`config.mk`:
```
export PLATFORM = asap7
export DESIGN_NAME = sap_exec_core
export DESIGN_NICKNAME = d
export VERILOG_FILES = /design/src/rtl/sap_exec_core.sv
export SDC_FILE = /design/constraint.sdc
export NUM_CORES = 1
export LEC_CHECK = 0
export BUFFER_PORTS_ARGS = -buffer_cell BUFx2_ASAP7_75t_R
export CORE_ASPECT_RATIO = 0.8
export CORE_UTILIZATION = 24
export CORNER = TC
export CTS_CLUSTER_DIAMETER = 30
export DETAILED_ROUTE_END_ITERATION = 8
export PLACE_DENSITY_LB_ADDON = 0.15
export SLEW_MARGIN = 20
export SYNTH_ARGS = -nofsm -noshare
export SYNTH_HDL_FRONTEND = slang
export SYNTH_SLANG_ARGS = --single-unit
```
`constraint.sdc`:
```
# times in ps, capacitances in fF
create_clock -name i_clk -period 600 [get_ports i_clk]
set_input_delay 30 -clock i_clk [delete_from_list [all_inputs] [get_ports i_clk]]
set_output_delay 30 -clock i_clk [all_outputs]
set_load 1 [all_outputs]
```
`src/rtl/sap_exec_core.sv`:
```
// SAP-1 execution core: 6-state sequencer, control decode, accumulator and add/sub ALU.
// Optional SAP_TRACE_EN compiles in simulation-only $display tracing.
module sap_exec_core (
  input  logic       i_clk,
  input  logic       i_reset_n,
  input  logic       i_program_mode,
  input  logic [3:0] i_opcode,
  input  logic [7:0] i_bus,
  input  logic [7:0] i_b,
  output logic [7:0] o_bus,
  output logic       o_bus_en,
  output logic       o_pc_incr,
  output logic       o_pc_enable,
  output logic       o_mar_load,
  output logic       o_ram_enable,
  output logic       o_ir_load,
  output logic       o_ir_send,
  output logic       o_b_load,
  output logic       o_out_load,
  output logic [7:0] o_acc,
  output logic [5:0] o_tstate,
  output logic       o_halted
);

  localparam logic [3:0] OpLda = 4'b0000;
  localparam logic [3:0] OpAdd = 4'b0001;
  localparam logic [3:0] OpSub = 4'b0010;
  localparam logic [3:0] OpOut = 4'b1110;
  localparam logic [3:0] OpHlt = 4'b1111;

  typedef enum logic [2:0] {StT1, StT2, StT3, StT4, StT5, StT6} tstate_e;

  tstate_e     state_q, state_d;
  logic        halted_q, halted_d;
  logic [7:0]  acc_q, acc_d;
  logic        active;
  logic        acc_load, acc_send, alu_send, subtract;
  logic        is_lda, is_arith;
  logic [7:0]  alu_result;

  assign is_lda   = (i_opcode == OpLda);
  assign is_arith = (i_opcode == OpAdd) || (i_opcode == OpSub);
  // Reset is folded in so the T1 decode does not leak while reset is held.
  assign active   = i_reset_n && i_program_mode && !halted_q;

  always_comb begin
    state_d      = state_q;
    halted_d     = halted_q;
    o_pc_incr    = 1'b0;
    o_pc_enable  = 1'b0;
    o_mar_load   = 1'b0;
    o_ram_enable = 1'b0;
    o_ir_load    = 1'b0;
    o_ir_send    = 1'b0;
    o_b_load     = 1'b0;
    o_out_load   = 1'b0;
    acc_load     = 1'b0;
    acc_send     = 1'b0;
    alu_send     = 1'b0;
    subtract     = 1'b0;

    if (halted_q) begin
      state_d = state_q;
    end else if (!i_program_mode) begin
      state_d = StT1;
    end else begin
      unique case (state_q)
        StT1:    state_d = StT2;
        StT2:    state_d = StT3;
        StT3:    state_d = StT4;
        StT4:    state_d = StT5;
        StT5:    state_d = StT6;
        default: state_d = StT1;
      endcase
    end

    if (active) begin
      unique case (state_q)
        StT1: begin
          o_pc_enable = 1'b1;
          o_mar_load  = 1'b1;
        end
        StT2: o_pc_incr = 1'b1;
        StT3: begin
          o_ram_enable = 1'b1;
          o_ir_load    = 1'b1;
        end
        StT4: begin
          if (is_lda || is_arith) begin
            o_ir_send  = 1'b1;
            o_mar_load = 1'b1;
          end else if (i_opcode == OpOut) begin
            acc_send   = 1'b1;
            o_out_load = 1'b1;
          end else if (i_opcode == OpHlt) begin
            halted_d = 1'b1;
          end
        end
        StT5: begin
          if (is_lda) begin
            o_ram_enable = 1'b1;
            acc_load     = 1'b1;
          end else if (is_arith) begin
            o_ram_enable = 1'b1;
            o_b_load     = 1'b1;
          end
        end
        default: begin
          if (is_arith) begin
            alu_send = 1'b1;
            acc_load = 1'b1;
            subtract = (i_opcode == OpSub);
          end
        end
      endcase
    end
  end

  // Two's-complement subtract: acc + ~B + 1, carry dropped by the 8-bit width.
  assign alu_result = acc_q + (subtract ? ~i_b : i_b) + {7'd0, subtract};
  assign acc_d      = acc_load ? i_bus : acc_q;

  always_ff @(posedge i_clk or negedge i_reset_n) begin
    if (!i_reset_n) begin
      state_q  <= StT1;
      halted_q <= 1'b0;
      acc_q    <= 8'h00;
    end else begin
      state_q  <= state_d;
      halted_q <= halted_d;
      acc_q    <= acc_d;
    end
  end

  always_comb begin
    o_tstate = 6'b000000;
    unique case (state_q)
      StT1:    o_tstate = 6'b000001;
      StT2:    o_tstate = 6'b000010;
      StT3:    o_tstate = 6'b000100;
      StT4:    o_tstate = 6'b001000;
      StT5:    o_tstate = 6'b010000;
      default: o_tstate = 6'b100000;
    endcase
  end

  assign o_bus_en = acc_send || alu_send;
  assign o_bus    = !i_reset_n ? 8'h00 : (acc_send ? acc_q : alu_result);
  assign o_acc    = acc_q;
  assign o_halted = halted_q;

`ifdef SAP_TRACE_EN
  always @(posedge i_clk) begin
    if (i_reset_n) begin
      if (state_d != state_q)
        $display("sap: T%0d -> T%0d op=%b", int'(state_q) + 1, int'(state_d) + 1, i_opcode);
      if (acc_load) $display("sap: acc <= %02h", i_bus);
      if (o_bus_en) $display("sap: bus %02h from %s", o_bus, acc_send ? "acc" : "alu");
      if (halted_d && !halted_q) $display("sap: halt");
    end
  end
`else
  // Tracing disabled: nothing extra is elaborated.
`endif

endmodule

```
==> impl_results.md, run 1 <==
* Worst EP arrival at roughly 550 ps
* Die area at 148.7 sq um
* Count of hold-fix buffers inserted at cts at 0
* Synthesized area at approximately 25 sq um
* CTS root buffer: BUFx4
* I/O Buffers at 54
* CTS tree: done
* Period utilization at 97.03%
* Post-synthesis simple-gate area fraction at 31.67%
* Skew-Pair Late Insertion Delay at 48 ps
* Most frequent cells in the layout: BUFx2, INVx1, AND2x2, NAND2x1, OA21x2
* CP Max Fanout at 9
* Minimum clock period at 582.2 ps
* Tightest Pin Transition at roughly 140 ps
* Reg2Reg Depth at 7
* WL M3 at around 240 um
* Final-report hold violation count at 0
* CTS Sinks at 12
* Worst setup EP type: primary output
* First-pass GRT wire length at 942 um
* DP HPWL at 487.2 um
* #FFs+latches synth at 12
* Worst-path clk slew at 16 ps
* Drt pass-1 iters at 4
* Req. time, crit path at 570 ps
* Total track usage at 4.887%
* Ports at 55
* Vias in the first global route at 1,970
* Slew headroom at 54.70%
* Gpl congestion at 0.5484
* Setup-failing EPs final at 0
* RSZ-0062 raised after global routing: no
* Vias per cell at 6.185
* Setup TNS at 0 ps
* Synthesis-to-layout area growth at 22.19%
* DRT iter0 DRCs at 7
* Pleak at 25.19 nW
* Die span in x at between 10 and 15 um
* Critical path class: reg2out
* Hold Crit Class: in2async
* Wire length on M4 at between 30 and 40 um
* Remaining global-route overflow at 0
* DIE HEIGHT at 11.11 um
* Fraction of the mapped netlist area in adder cells at 2.400%
* Final #Nets at 290
* Pin count of the biggest net entering global routing at 23
* Main combinational cell family by area after synthesis: simple AND/OR/NAND/NOR gates
* Synth Flop Type: DFFASRHQNx1
* Power Density at between 2000 and 3000 nW/um^2
* Cells after synthesis at around 210
* Worst Hold Slack at between 2 and 3 ps
* Vias at 2,041
* Most common cell after layout, fill and taps aside: BUFx2
* Slew Limit Fails at 0
* Core area at 101.0 sq um
* Max VDD drop at 0.0006834 V
* Xor/xnor share of the synthesized area at 11.01%
* Post-Route Skew at 2.076 ps
* # diodes at 0
* # DRC at 0
* Seq/Total Area, Yosys at 18.27%
* Final antenna-violating net count at 0
* Compound-Gate Fraction of Synth Area at 26.70%
* Clock buffer depth at 2
* Status: finished, final reports clean
* Routed wire length at 593 um
* Max-Cap Viols at 0
* Starting Density at approximately 25%
* Post-cts gate resize count at 0
* Wire length per cell at 1.797 um
* Number of CTS-inserted buffers at 3
* Synth cell types at 37
* H-Tree Depth at 1
* Syn_area_per_cell at about 0.12 sq um
* Wire length on M2 at 287 um
* Rows at 33
* Share of layout cells above drive strength 1 at 52.65%
* Max Freq at 1718 MHz
* Asr flop ratio synth at 100.0%
* Crit path launch type: register
* Post-CTS Setup Inserts at 0
* Yosys warnings at 1
[path summary, 6_finish.rpt]
kind / from / end / slack [ps]
max in group asynchronous: i_reset_n / o_acc[3] / 578
min in group i_clk: i_bus[1] / o_acc[1] / 4
max: o_halted / o_bus[6] / 18
max reg2reg: state_q[0] / o_acc[7] / 293
min: i_reset_n / o_halted / 3
min reg2reg: o_acc[7] / o_acc[7] / 75
[Yosys cell counts, drive strengths merged, types with 4 or more instances]
library cell | instances | area share, %
AOI21 | 6 | 2.8
INV | 21 | 3.9
DFFASRHQN | 12 | 18
NAND2 | 18 | 6.3
OA31 | 4 | 3.5
OR2 | 5 | 1.8
AO21 | 11 | 3.9
NOR3 | 4 | 2.6
XOR2 | 6 | 3.9
OR3 | 11 | 3.9
AND3 | 14 | 5.4
BUF | 17 | 5.9
AO32 | 6 | 2.9
AND2 | 18 | 6.3
OA211 | 5 | 2.3
XNOR2 | 11 | 7.1
OA21 | 15 | 6.1
[critical path, stage by stage (launching register included)]
cell	delay, ps
DFFASRHQNx1	80
NAND3x1	29
OR4x1	53
XNOR2x2	50
FAx1	41
NOR2x1	27
OR4x1	42
AO33x2	39
OA211x2	39
XOR2x2	37
OR3x1	17
AND3x2	27
BUFx2	19
[layout make-up]
type                    instances  area, sq um
inverters                      21       0.9623
fillers                       525        70.61
flip-flops and latches         12        4.549
repair buffers                 58        4.287
clock buffers                   3       0.3062
well taps                      66        1.925
tie cells                      12       0.5249
multi-input cells             158        17.88
[flip-flops by register name, summed over array words and instances, names as in the netlist]
signal    cells
o_halted      1
state_q       3
o_acc         8
[per-layer routing]
layer | vias up | global-route usage (%) | part of all wire (%)
M1 | 819 | - | -
M2 | 1094 | 12.92 | 48
M3 | 95 | 8.091 | 41
M4 | 33 | 1.535 | 6.4
M5 | 0 | 1.424 | 4.4
M6 | 0 | 0 | 0
M7 | - | 0 | 0
[power by group]
part	internal [mW]	switching, mW	leakage (nW)
clock network	0.00900	0.00714	0.358
registers	0.0219	0.00265	2.27
logic	0.0249	0.0223	22.6
[metrics by stage]
stage / setup slack (ps) / std cells / power (mW) / instance area (sq um) / util, %
6_report: 17.81 / 330 / 0.08786 / 30.43 / 30.12
5_1_grt: 1.733 / 330 / 0.09219 / 30.43 / 30.12
4_1_cts: 17.33 / 330 / 0.08899 / 30.43 / 30.12
3_5_place_dp: 72.69 / 327 / 0.07253 / 30.12 / 29.81
3_3_place_gp: 75.67 / 327 / 0.07281 / 30.12 / 29.81
2_1_floorplan: 108.2 / 220 / 0.06151 / 25.38 / -
[kinds of logic (layout without fill, tap and decap cells)]
kind of cell             after synthesis  count (layout)
AND/OR/NAND/NOR                       82              82
AO/OA/AOI/OAI                         55              55
buffers and inverters                 38              82
XOR/XNOR                              17              17
flip-flops                            12              12
adder cells (fa/ha/maj)                4               4
other                                  1              12
Note: power is estimated with default switching activity, not from simulation.
==> run 2: changes to the inputs <==
- CELL_PAD_IN_SITES_DETAIL_PLACEMENT: not set -> 0
- CELL_PAD_IN_SITES_GLOBAL_PLACEMENT: not set -> 1
==> run 2 against run 1 <==
  * Register-to-register slack about the same
  * Largest cell class unchanged
  * Core utilization up 0.19 points
  * Global-route usage about the same
  * Routed wire length up 1.2%
  * Die area unchanged
==> impl_results.md, run 2 (synthesis results as in run 1) <==
* # diodes at 0 (unchanged)
* CP max-delay cell: DFFASRHQNx1
* WL M3 at 250 um (+3.7%)
* Vias per cell at 6.109 (-1.2%)
* Post-cts gate resize count at 0 (unchanged)
* Total track usage at 4.886% (about the same)
* Status: finished, final reports clean
* DRT iter0 DRCs at 67 (+60)
* Worst-path clk slew at 17 ps (about the same)
* Crit path launch type: register
* Final-report hold violation count at 0 (unchanged)
* Crit path largest cell delay at 79 ps (about the same)
* Tightest Pin Transition at 143.4 ps (-1.580 ps)
* CP Max Fanout at 9 (unchanged)
* Rows at 33 (unchanged)
* Power Density at 3069 nW/um^2 (+6.3%)
* Vias in the first global route at 1,883 (-4.4%)
* # DRC at 0 (unchanged)
* Most frequent cells in the layout: BUFx2, INVx1, AND2x2, NAND2x1, OA21x2
* I/O Buffers at 54 (unchanged)
* Wire length on M4 at 32 um (-16%)
* Pleak at 25.48 nW (+1.2%)
* Max Freq at 1765 MHz (+2.7%)
* Die area at 148.7 sq um (unchanged)
* Max VDD drop at 0.0006370 V (-6.8%)
* Reg2Reg Setup Slack at 292 ps (about the same)
* Worst setup EP type: primary output
* Critical path endpoint: o_bus[6]
* Pin count of the biggest net entering global routing at 23 (unchanged)
* Slew headroom at 55.19% (+0.49 points)
* Remaining global-route overflow at 0 (unchanged)
* Slew Limit Fails at 0 (unchanged)
* Final antenna-violating net count at 0 (unchanged)
* Worst EP arrival at 537 ps (-15 ps)
* Die span in x at 13.39 um (unchanged)
* DIE HEIGHT at 11.11 um (unchanged)
* Routed wire length at 600 um (+1.2%)
* DP HPWL at 495.4 um (+1.7%)
* Starting Density at 24.65% (unchanged)
* Minimum clock period at 566.7 ps (-15.47 ps)
* Vias at 2,022 (-0.93%)
* Gpl congestion at 0.5386 (-1.8%)
* Crit-path cells: NAND3x1 -> OR4x2 -> XNOR2x2 -> FAx1 -> NOR2x1 -> OR4x1 -> AO33x2 -> OA211x2 -> XOR2x2 -> OR3x1 -> AND3x2 -> BUFx2
* Max FFs per register at 8 (unchanged)
* Wire length per cell at 1.813 um (+0.87%)
* Final #Nets at 290 (unchanged)
* RSZ-0062 raised after global routing: no
* Fin area at 30.62 sq um (+0.62%)
* First-pass GRT wire length at 937 um (-0.53%)
* Skew-Pair Late Insertion Delay at 48 ps (about the same)
* Setup-failing EPs final at 0 (unchanged)
* Reg2Reg Capture Point: o_acc[4]
* Hold Crit Class: in2async
* Req. time, crit path at 570 ps (about the same)
* Most common cell after layout, fill and taps aside: BUFx2
* Post-CTS Setup Inserts at 0 (unchanged)
* Share of layout cells above drive strength 1 at 53.21% (+0.56 points)
* Count of hold-fix buffers inserted at cts at 0 (unchanged)
* Crit. Startpoint: o_halted
* Synthesis-to-layout area growth at 22.95%
* Worst Hold Slack at 3.788 ps (+0.9583 ps)
* H-Tree Depth at 1 (unchanged)
* CTS Sinks at 12 (unchanged)
* Wire length on M2 at 285 um (-0.70%)
* DP Area at 30.12 sq um (unchanged)
* Origin of the critical flop-to-flop path: state_q[0]
* Post-Route Skew at 1.884 ps (-0.1924 ps)
* Period utilization at 94.45% (-2.6 points)
* CTS root buffer: BUFx4
* Max-Cap Viols at 0 (unchanged)
* Number of CTS-inserted buffers at 3 (unchanged)
* Reg2Reg Depth at 7 (unchanged)
* Ports at 55 (unchanged)
* Setup TNS at 0 ps (unchanged)
* CTS tree: done
* Core area at 101.0 sq um (unchanged)
* Drt pass-1 iters at 4 (unchanged)
* Clock buffer depth at 2 (unchanged)
* Critical path class: reg2out
run 2: worst min-delay path by stage:
stage / startpoint / to / slack (ps)
floorplan: i_reset_n / o_acc[0] / 9
global placement: i_bus[4] / o_acc[4] / 57
detailed placement: i_bus[4] / o_acc[4] / 57
CTS: i_bus[1] / o_acc[1] / 3
global route: i_bus[1] / o_acc[1] / 1
finish: i_reset_n / o_acc[1] / 4
run 2: metrics by stage:
step	instances	utilization (%)	power [mW]	setup WS, ps
6_report	331	30.30	0.09396	33.29
3_5_place_dp	327	29.81	0.07266	76.40
3_3_place_gp	327	29.81	0.07308	76.93
5_1_grt	331	30.30	0.09850	11.73
2_1_floorplan	220	-	0.06151	108.2
4_1_cts	331	30.29	0.09492	20.83
run 2: cell type report:
class	count	area [sq um]
fill	535	70.42
multi-input combinational	158	17.89
sequential	12	4.549
timing repair buffer	58	4.287
tap	66	1.925
inverter	21	0.9623
tie	12	0.5249
clock buffer	4	0.4811
run 2: critical path, delay by kind of cell, from the launching register on:
kind            cells  cell delay (ps)
compound gates      2               77
simple gates        6              195
xor+xnor            2               74
flops               1               79
fa+ha+maj           1               42
buf+inv             1               19
run 2: routing by layer:
layer / track usage (%) / share of wire [%]
M6: 0 / 0
M2: 12.55 / 48
M5: 1.965 / 5.2
M4: 1.266 / 5.3
M3: 8.216 / 42
M7: 0 / 0
run 2: report_power, final:
group | leakage [nW] | internal [mW] | total, mW | switching [mW]
combinational | 22.6 | 0.0249 | 0.0472 | 0.0223
clock | 0.597 | 0.0145 | 0.0223 | 0.00775
sequential | 2.27 | 0.0219 | 0.0245 | 0.00264
total | 25.5 | 0.0613 | 0.0940 | 0.0327
==> run 3: changes to the inputs <==
- CTS_BUF_LIST: not set -> BUFx8_ASAP7_75t_R
- clock period: 600 -> 709 ps (I/O delays scaled with it)
==> run 3 against run 2 <==
  * Non-clock buffer count fell by 3
  * Flip-flop and latch count unchanged
  * Design area decreased by 0.19%
  * Hold slack improved by 12 ps
  * First-iteration DRC count is 69% lower
  * Count of clock-buffer cells in the layout unchanged
  * Die area is the same
  * Total power shrank 8.3%
  * Critical path depth stayed put
  * Sequential power fell by 9.0%
  * Clock skew is 1.3 ps lower
==> impl_results.md, run 3 (synthesis results as in run 1) <==
* Status: finished, final reports clean
* Count of hold-fix buffers inserted at cts at 0 (unchanged)
* Cells after DPL at 324 (-0.92%)
* CTS root buffer: BUFx8
* Slew Limit Fails at 0 (unchanged)
* Minimum clock period at ~610 ps
* # fillers at 526 (-1.7%)
* Pleak at 25.33 nW (-0.59%)
* Hold depth at 2
* Number of CTS-inserted buffers at 3 (unchanged)
* Max-Cap Viols at 0 (unchanged)
* Tightest Pin Transition at 148.9 ps (+5.560 ps)
* RSZ-0062 raised after global routing: no
* Wire length on M2 at 296 um (+3.9%)
* CTS Sinks at 12 (unchanged)
* Max VDD drop at 0.0005826 V (-8.5%)
* DIE HEIGHT at 11.11 um (unchanged)
* Skew-Pair Late Insertion Delay at 42 ps (-6 ps)
* Gpl congestion at 0.5419 (+0.61%)
* Die area at 148.7 sq um (unchanged)
* Most frequent cells in the layout: BUFx2, INVx1, AND2x2, NAND2x1, OA21x2
* Power Density at 2819 nW/um^2 (-8.1%)
* Req. time, crit path at 674 ps (+104 ps)
* Slew headroom at 53.46% (-1.7 points)
* Clock buffer depth at 2 (unchanged)
* Worst Hold Slack at 16.02 ps (+12.23 ps)
* Hold Crit Class: in2reg
* Worst EP arrival at 573 ps (+36 ps)
* Vias in the first global route at 1,960 (+4.1%)
* # DRC at 0 (unchanged)
* # diodes at 0 (unchanged)
* Post-cts gate resize count at 0 (unchanged)
* First-pass GRT wire length at 959 um (+2.3%)
* Period utilization at 85.78%
* DRT iter0 DRCs at 21 (-69%)
* Rows at 33 (unchanged)
* Tot Pwr at 0.08614 mW (-8.3%)
* Share of layout cells above drive strength 1 at 52.29% (-0.92 points)
* Setup-failing EPs final at 0 (unchanged)
* Crit path launch type: register
* Final-report hold violation count at 0 (unchanged)
* Crit-path cells: OR3x1 -> OR4x1 -> XNOR2x2 -> FAx1 -> NOR2x1 -> OR4x1 -> AO33x2 -> OA211x2 -> XOR2x2 -> OR3x1 -> AND3x2 -> BUFx2
* Vias per cell at 6.226 (+1.9%)
* Setup TNS at 0 ps (unchanged)
* Final antenna-violating net count at 0 (unchanged)
* Final #Nets at 287 (-1.0%)
* H-Tree Depth at 1 (unchanged)
* CP bufs+invs at 1 (unchanged)
* Wire length per cell at 1.851 um (+2.1%)
* Wire length on M4 at 27 um (-16%)
* Vias at 2,042 (+0.99%)
* Post-Route Skew at 0.6202 ps (-1.263 ps)
* CP delay by family, top: simple AND/OR/NAND/NOR gates
* Max Freq at 1644 MHz
* DP HPWL at 497.6 um (+0.44%)
* Total track usage at 4.984% (+0.098 points)
* Non-filler cells, final at 328 (-0.91%)
* Worst-path clk slew at 12 ps (-5 ps)
* Remaining global-route overflow at 0 (unchanged)
* Crit path largest cell delay at 86 ps (+8 ps)
* Die span in x at 13.39 um (unchanged)
* Starting Density at 24.65% (unchanged)
* Max FFs per register at 8 (unchanged)
* Routed wire length at 607 um (+1.2%)
* CP max-delay cell: DFFASRHQNx1
* CTS tree: done
* Ports at 55 (unchanged)
* Pin count of the biggest net entering global routing at 23 (unchanged)
* Synthesis-to-layout area growth at 22.71%
* WL M3 at 250 um (unchanged)
* Worst setup EP type: primary output
* Post-CTS Setup Inserts at 0 (unchanged)
* I/O Buffers at 54 (unchanged)
* Reg2Reg Depth at 6 (-1)
* Drt pass-1 iters at 3 (-1)
* WP depth at 12 (unchanged)
* Most common cell after layout, fill and taps aside: BUFx2
* Critical path class: reg2out
* Core area at 101.0 sq um (unchanged)
* CP Max Fanout at 9 (unchanged)
## run 3: cell count changes in the layout (fill, tap and decap cells not counted)
cell	delta
BUFx4	-3
OR4x2	-1
BUFx8	+3
OR4x1	+1
BUFx3	-3
## run 3: worst paths after layout
kind                                  from    endpoint  slack (ps)
min in group asynchronous        i_reset_n  state_q[1]          16
max in group asynchronous        i_reset_n    o_acc[7]         675
worst max-delay path            state_q[2]    o_bus[6]         101
worst max register to register  state_q[0]    o_acc[5]         394
worst min register to register    o_acc[7]    o_acc[7]          76
worst min-delay path              i_bus[2]    o_acc[2]          16
## run 3: report_power, final
part / internal (mW) / switching, mW
Clock: 0.0190 / 0.00721
Sequential: 0.0186 / 0.00368
Combinational: 0.0203 / 0.0173
Total: 0.0579 / 0.0282
## run 3: per-layer routing
metal	vias to the layer above	track usage (%)	part of all wire, %
M3	74	8.761	41
M4	42	1.158	4.4
M2	1112	12.75	49
M6	0	0	0
M7	-	0	0
M1	814	-	-
M5	0	1.708	5.3
## run 3: per-stage QoR
step	instance area [sq um]	util (%)	setup slack, ps
6_report	30.56	30.25	100.8
5_1_grt	30.56	30.25	82.83
4_1_cts	30.56	30.25	99.21
3_5_place_dp	29.86	29.55	147.0
3_3_place_gp	29.86	29.55	148.7
2_1_floorplan	25.38	-	211.7
## run 3: final cells by class
| class | instances | area, sq um | share of cell area (%) |
|---|---|---|---|
| timing repair buffer | 55 | 4.024 | 13.17 |
| multi-input combinational | 158 | 17.88 | 58.49 |
| sequential | 12 | 4.549 | 14.89 |
| tap | 66 | 1.925 | 6.298 |
| inverter | 21 | 0.9623 | 3.149 |
| tie | 12 | 0.5249 | 1.718 |
| clock buffer | 4 | 0.6998 | 2.290 |
